### src/rtl/regfile_fifo_nxm.sv
// Show-ahead synchronous FIFO over a 2^AW x DW register file with an occupancy counter,
// full/empty, programmable almost-full/almost-empty flags and sticky overflow/underflow errors.
module regfile_fifo_nxm #(
    parameter int AW        = 3,
    parameter int DW        = 8,
    parameter int AFULL_TH  = 6,
    parameter int AEMPTY_TH = 1
) (
    input  logic          clk,
    input  logic          rst_n,
    input  logic          wen_i,
    input  logic [DW-1:0] wdata_i,
    input  logic          ren_i,
    output logic [DW-1:0] rdata_o,
    output logic          full_o,
    output logic          empty_o,
    output logic          afull_o,
    output logic          aempty_o,
    output logic [AW:0]   level_o,
    output logic          ovf_o,
    output logic          udf_o,
    input  logic          clr_err_i
);
    localparam int DEPTH = 1 << AW;
    localparam logic [AW:0]   DEPTH_LV  = (AW+1)'(DEPTH);
    localparam logic [AW:0]   AFULL_LV  = (AW+1)'(AFULL_TH);
    localparam logic [AW:0]   AEMPTY_LV = (AW+1)'(AEMPTY_TH);
    localparam logic [AW:0]   LV_ONE    = (AW+1)'(1);
    localparam logic [AW-1:0] PTR_ONE   = AW'(1);

    logic [DW-1:0]    mem_reg [DEPTH];
    logic [AW-1:0]    wptr_reg, wptr_next;
    logic [AW-1:0]    rptr_reg, rptr_next;
    logic [AW:0]      level_reg, level_next;
    logic             ovf_reg, ovf_next;
    logic             udf_reg, udf_next;
    logic             push_ok, pop_ok;
    logic [DEPTH-1:0] entry_we;

    // A push while full is only legal because the simultaneous pop frees the head slot.
    assign push_ok = wen_i & (~full_o | ren_i);
    assign pop_ok  = ren_i & ~empty_o;

    genvar gi;
    generate
        for (gi = 0; gi < DEPTH; gi++) begin : g_we
            assign entry_we[gi] = push_ok & (wptr_reg == AW'(gi));
        end
    endgenerate

    always_ff @(posedge clk) begin
        for (int i = 0; i < DEPTH; i++) begin
            if (entry_we[i]) mem_reg[i] <= wdata_i;
        end
    end

    always_comb begin
        wptr_next  = push_ok ? wptr_reg + PTR_ONE : wptr_reg;
        rptr_next  = pop_ok  ? rptr_reg + PTR_ONE : rptr_reg;
        level_next = level_reg;
        case ({push_ok, pop_ok})
            2'b10:   level_next = level_reg + LV_ONE;
            2'b01:   level_next = level_reg - LV_ONE;
            default: level_next = level_reg;
        endcase
        // Setting an error takes priority over clearing it in the same cycle.
        ovf_next = ovf_reg;
        if (wen_i & full_o & ~ren_i) ovf_next = 1'b1;
        else if (clr_err_i)          ovf_next = 1'b0;
        udf_next = udf_reg;
        if (ren_i & empty_o)         udf_next = 1'b1;
        else if (clr_err_i)          udf_next = 1'b0;
    end

    always_ff @(posedge clk) begin
        if (!rst_n) begin
            wptr_reg  <= '0;
            rptr_reg  <= '0;
            level_reg <= '0;
            ovf_reg   <= 1'b0;
            udf_reg   <= 1'b0;
        end else begin
            wptr_reg  <= wptr_next;
            rptr_reg  <= rptr_next;
            level_reg <= level_next;
            ovf_reg   <= ovf_next;
            udf_reg   <= udf_next;
        end
    end

    // Flags come only from the registered level, so no input reaches an output combinationally.
    assign full_o   = (level_reg == DEPTH_LV);
    assign empty_o  = (level_reg == '0);
    assign afull_o  = (level_reg >= AFULL_LV);
    assign aempty_o = (level_reg <= AEMPTY_LV);
    assign level_o  = level_reg;
    assign ovf_o    = ovf_reg;
    assign udf_o    = udf_reg;
    assign rdata_o  = empty_o ? '0 : mem_reg[rptr_reg];

endmodule

### config.mk
export PLATFORM = ihp-sg13g2
export DESIGN_NAME = regfile_fifo_nxm
export DESIGN_NICKNAME = d
export VERILOG_FILES = /design/src/rtl/regfile_fifo_nxm.sv
export SDC_FILE = /design/constraint.sdc
export NUM_CORES = 1
export LEC_CHECK = 0
export BUFFER_PORTS_ARGS = -buffer_cell sg13g2_buf_2
export CAP_MARGIN = 20
export CORE_ASPECT_RATIO = 1.5
export CORE_MARGIN = 20
export CORE_UTILIZATION = 55
export DETAILED_ROUTE_END_ITERATION = 6
export PLACE_DENSITY = 0.83
export RECOVER_POWER = 100
export SETUP_SLACK_MARGIN = 0.15
export SYNTH_ARGS = -nofsm -noshare
export SYNTH_HDL_FRONTEND = slang
export SYNTH_SLANG_ARGS = --single-unit
### constraint.sdc
create_clock -name clk -period 3.21 [get_ports clk]
set_clock_uncertainty 0.05 [all_clocks]
set_input_delay 0.321 -clock clk [delete_from_list [all_inputs] [get_ports clk]]
set_output_delay 0.321 -clock clk [all_outputs]
set_load 0.05 [all_outputs]
==> After elaboration in Yosys (flattened, before gate mapping) <==
Memories as Yosys holds them, arrays and structs flattened. A register that Yosys moved wholly into a read port is not among the register bits.
Index checks and enable logic that the tools add are counted.
{ "totals": {"reg_bits": 12, "memories": 1, "output_inout_bits": 18, "ram_bits": 64, "in_bits": 13} }
{ "op_classes": {"addsub": 4, "bitwise_logic": 17, "n_reduce_logical": 12, "eq_ne": 10, "n_mux": 44, "magnitude_cmp": 2} }
{ "mem_list": {"columns": ["memory", "depth", "word_bits", "rd", "rd_clocked_by_memory_dff", "wr", "line_no", "rtl"], "rows": [
  ["mem_reg", 8, 8, 1, 1, 1, "31", "logic [DW-1:0] mem_reg [DEPTH];"]
]} }
{ "op_table": {"columns": ["operator", "n"], "rows": [
  ["8-bit two-way mux", 8],
  ["8-bit OR reduction", 7],
  ["3-bit two-way mux", 9],
  ["1-bit two-way mux", 26],
  ["1-bit AND", 13],
  ["3-bit equality test (second input constant)", 4],
  ["4-bit case mux with 2 select lines", 1],
  ["3-bit by 1-bit adder with 3-bit output (second input constant)", 2],
  ["3-bit by 2-bit equality test with 1-bit output (second input constant)", 2],
  ["2-bit nonzero test", 3],
  ["4-bit by 1-bit adder with 4-bit output (second input constant)", 1],
  ["4-bit equality test (second input constant)", 1],
  ["4-bit by 3-bit greater-or-equal comparator with 1-bit output (second input constant)", 1],
  ["4-bit by 1-bit <= comparator with 1-bit output (second input constant)", 1],
  ["4-bit logical NOT", 1],
  ["4-bit by 1-bit subtractor with 4-bit output (second input constant)", 1],
  ["3-bit by 1-bit equality test with 1-bit output (second input constant)", 1],
  ["3-bit logical NOT", 1],
  ["1-bit NOT", 3],
  ["2-bit by 1-bit equality test with 1-bit output (second input constant)", 1],
  ["2-bit equality test (second input constant)", 1],
  ["1-bit OR", 1]
]} }

==> Longest topological paths before layout <==
{ "depth": {"ltp_word": 15, "depth_mapped": 6} }

==> Worst setup path after synthesis <==
No wires, ideal clock.
{ "synth_timing": {"kind": "register to output", "startpoint": "reg level_reg[0] (netlist: level_o[0])", "endpoint": "out rdata_o[6]", "t_arrival_ns": 1.228, "setup_slack_ns": 1.611, "path_stages_with_launch": 5, "cell_sequence": "dfrbpq_1 -> nor4_1 -> buf_1 -> a221oi_1 -> and2_1"} }
{ "synth_between": {"elab_chain_len": 2} }
{ "synth_lines": {"columns": ["element", "line_no", "rtl"], "rows": [
  ["from (decl)", "34", "logic [AW:0] level_reg, level_next;"],
  ["from (signal assigned)", "85", "level_reg <= level_next;"],
  ["4-bit logical NOT", "93", "assign empty_o = (level_reg == '0);"],
  ["via empty_o", "16", "output logic empty_o,"],
  ["8-bit two-way mux", "99", "assign rdata_o = empty_o ? '0 : mem_reg[rptr_reg];"],
  ["to (decl)", "14", "output logic [DW-1:0] rdata_o,"]
]} }
The timed path passes the listed nets, and every way through them passes these cells.

==> Worst setup path in the final report <==
{ "layout_timing": {"startpoint": "reg level_reg[1] (netlist: level_o[1])", "endpoint": "out rdata_o[3]"} }
{ "layout_between": {"elab_chain_len": 2} }
{ "layout_lines": {"columns": ["element", "line_no"], "rows": [
  ["4-bit logical NOT", "93"],
  ["8-bit two-way mux", "99"]
]} }
Every way passes these cells.

==> impl_metrics.py <==
metrics = {
    "power": {
        "p_int_mw": 2.02,
        "p_sw_share_pct": 18.7,
        "switching_power_uw": 463,
        "cellLeakagePower_nw": 291,
        "p_seq_share_pct": 62.2,
        "power_frac_clock_pct": 25.0,
        "combPwrFrac_pct": 12.8,
        "peakVddDrop_mv": 2.77,
        "p_per_area_mw_per_mm2": 311,
        "finalPower_mw": 2.48,
    },
    "setup_path": {
        "crit_buf_inv": 2,
        "crit_path_end_kind": "primary output",
        "crit_top_cell": "buf_1",
        "crit_cells": 5,
        "crit_fanout": 7,
        "crit_chain": "nor4_1, buf_1, a221oi_1, and2_1, buf_1",
        "start_kind": "flip-flop",
        "cp_data_arrival_time_ps": 1790,
        "reg2reg_depth": 5,
        "max_stage_delay_ps": 560,
        "cp.required_ps": 2840,
        "slowest_stage": "nor4_1",
        "crit_family": "simple AND/OR/NAND/NOR gates",
        "crit_type": "reg2out",
    },
    "timing": {
        "maxSlewHeadroom_pct": 51.8,
        "hold_ws_ps": 101,
        "worstMarginPinSlew_ps": 1210,
        "fmax_mhz": 462,
        "finalWorstSetupSlack_ps": 1040,
        "final_hold_viol_count": 0,
        "fin_crit_sh_pct": 67.5,
        "drv_fanout": 1,
        "slew_viol_final": 0,
        "tns_ps": 0,
        "rsz0062_at_grt": "false",
        "setup_violations": 0,
        "fin_crit_ps": 2170,
    },
    "routing": {
        "firstDrtPassIters": 4,
        "via_count": 2664,
        "drc": 0,
        "drt_iter0_markers": 150,
        "wire_per_inst_um": 24.7,
        "drt-vias-per-instance": 5.84,
        "routed_wl_um": 11300,
        "ant_nets": 0,
    },
    "synthesis": {
        "post_synth_inst_count": 330,
        "yosys.area_share.xor_xnor_pct": 1.06,
        "synth_comb_area_leader": "multiplexers",
        "synth-simple-area-share_pct": 12.1,
        "ys_ff_latch": 79,
        "ys.flop_type": "dfrbpq_1",
        "yosys-mux-area-fraction_pct": 17.3,
        "syn_area_mm2": 0.00683,
        "yosysWarningCount": 1,
        "synth_compound_area_share_pct": 9.88,
        "avgSynthCellArea_um2": 20.7,
        "ys_seq_area_share_pct": 56.7,
        "ys_types": 30,
    },
    "layout": {
        "largest_reg_flops": 64,
        "stdcell_area_mm2": 0.00798,
        "areaGrowthSynthToFinish_pct": 16.8,
        "insertedDiodeCount": 0,
        "layout_common_cells": "dfrbpq_1 (79), tiehi (79), mux2_1 (65), o21ai_1 (39), buf_1 (36)",
        "nets": 470,
        "drive_gt1_share_pct": 6.58,
    },
    "global_route": {
        "grt_max_degree": 17,
        "antenna_found_initial": 0,
        "grt_usage_pct": 7.13,
        "grt_pass1_wl_um": 18200,
        "grt_overflow": 0,
        "grt_pass1_vias": 2779,
    },
    "floorplanning": {
        "start_util_pct": 56.9,
        "die_w_um": 131,
        "fp.dieArea_mm2": 0.0231,
        "die_y_um": 176,
        "tap_cells": 0,
        "core_area_mm2": 0.0120,
        "rows": 35,
        "io_pins": 31,
    },
    "placed_design": {
        "dpl-instance-area_mm2": 0.00765,
        "gp_congestion": 0.499,
        "place_ws_ps": 1390,
        "port_buffers": 30,
        "post-dp-hpwl_um": 8390,
    },
    "cts": {
        "cts_max_level": 4,
        "cts_tree": "done",
        "numCtsBuffers": 17,
        "cts-root-buf": "buf_4",
        "cts_setup_buffers": 0,
        "hold_buffers": 0,
        "cts_resized": 0,
        "cts.sinks": 79,
        "clockBufferDepth": 2,
        "clkSlewWorstSetupHoldPaths_ps": 30,
        "clkLatencyLatePin_ps": 330,
    },
    "status": {
        "status": "finished with violations",
        "violations": "fanout limit",
    },
    "worst_hold_path": {
        "min_path_cells": 3,
        "hold_path_class": "in2reg",
    },
    "run": {
        "max-cap-violations": 0,
    },
}
==> power groups by stage <==
stage	Clock [mW]	Sequential, mW	Combinational (mW)
final	0.621	1.54	0.318
after global routing	0.672	1.55	0.350
after CTS	0.633	1.54	0.324
after detailed placement	0	1.56	0.322
after global placement	0	1.55	0.315
after floorplan	0	1.55	0.242
==> path summary, 6_finish.rpt <==
kind	slack (ps)	from	endpoint
setup / recovery	1040	level_o[1]$_SDFFE_PN0P_	rdata_o[3]
hold / removal	100	rst_n	level_o[2]$_SDFFE_PN0P_
setup reg to reg	1110	level_o[0]$_SDFFE_PN0P_	mem_reg[1][5]$_DFFE_PP_
hold reg to reg	270	mem_reg[1][4]$_DFFE_PP_	mem_reg[1][4]$_DFFE_PP_
==> cells by family after synthesis <==
group,Yosys count
AO/OA/AOI/OAI,66
multiplexers,65
flip-flops,79
XOR/XNOR,5
AND/OR/NAND/NOR,87
buffers and inverters,27
other,1
==> tightest hold or removal path: stages <==
cell and delay, ps:
buf_2 70, o21ai_1 40, a21oi_1 30
==> final cells by class <==
type                    count  area, um^2
clock buffers              17         392
clock inverters             1        5.44
fillers                   592        4020
inverters                   9        50.8
multi-input cells         223        2720
flip-flops and latches     79        3870
tie cells                  79         573
repair buffers             48         370
==> metrics by stage <==
stage          utilization, %  cells
2_1_floorplan               -    408
3_3_place_gp             63.7    438
3_5_place_dp             63.7    438
4_1_cts                  67.0    456
5_1_grt                  66.5    456
6_report                 66.5    456
==> cell usage after synthesis, types with 6 or more instances <==
master	n	area share, %
a21oi_1	6	0.80
a221oi_1	10	2.1
a22oi_1	10	1.6
and2_1	11	1.5
buf_1	11	1.2
buf_2	6	0.80
dfrbpq_1	79	57
inv_1	8	0.64
mux2_1	65	17
nand2b_1	33	4.4
nor2_1	12	1.3
o21ai_1	39	5.2
==> per-layer routing <==
layer	global-route usage, %	vias up	routed length [um]
Metal4	0.144	0	280
Metal5	0	-	0
Metal2	20.4	1197	6570
Metal3	9.52	48	4410
Metal1	-	1419	-
(Power assumes the default switching activity.)
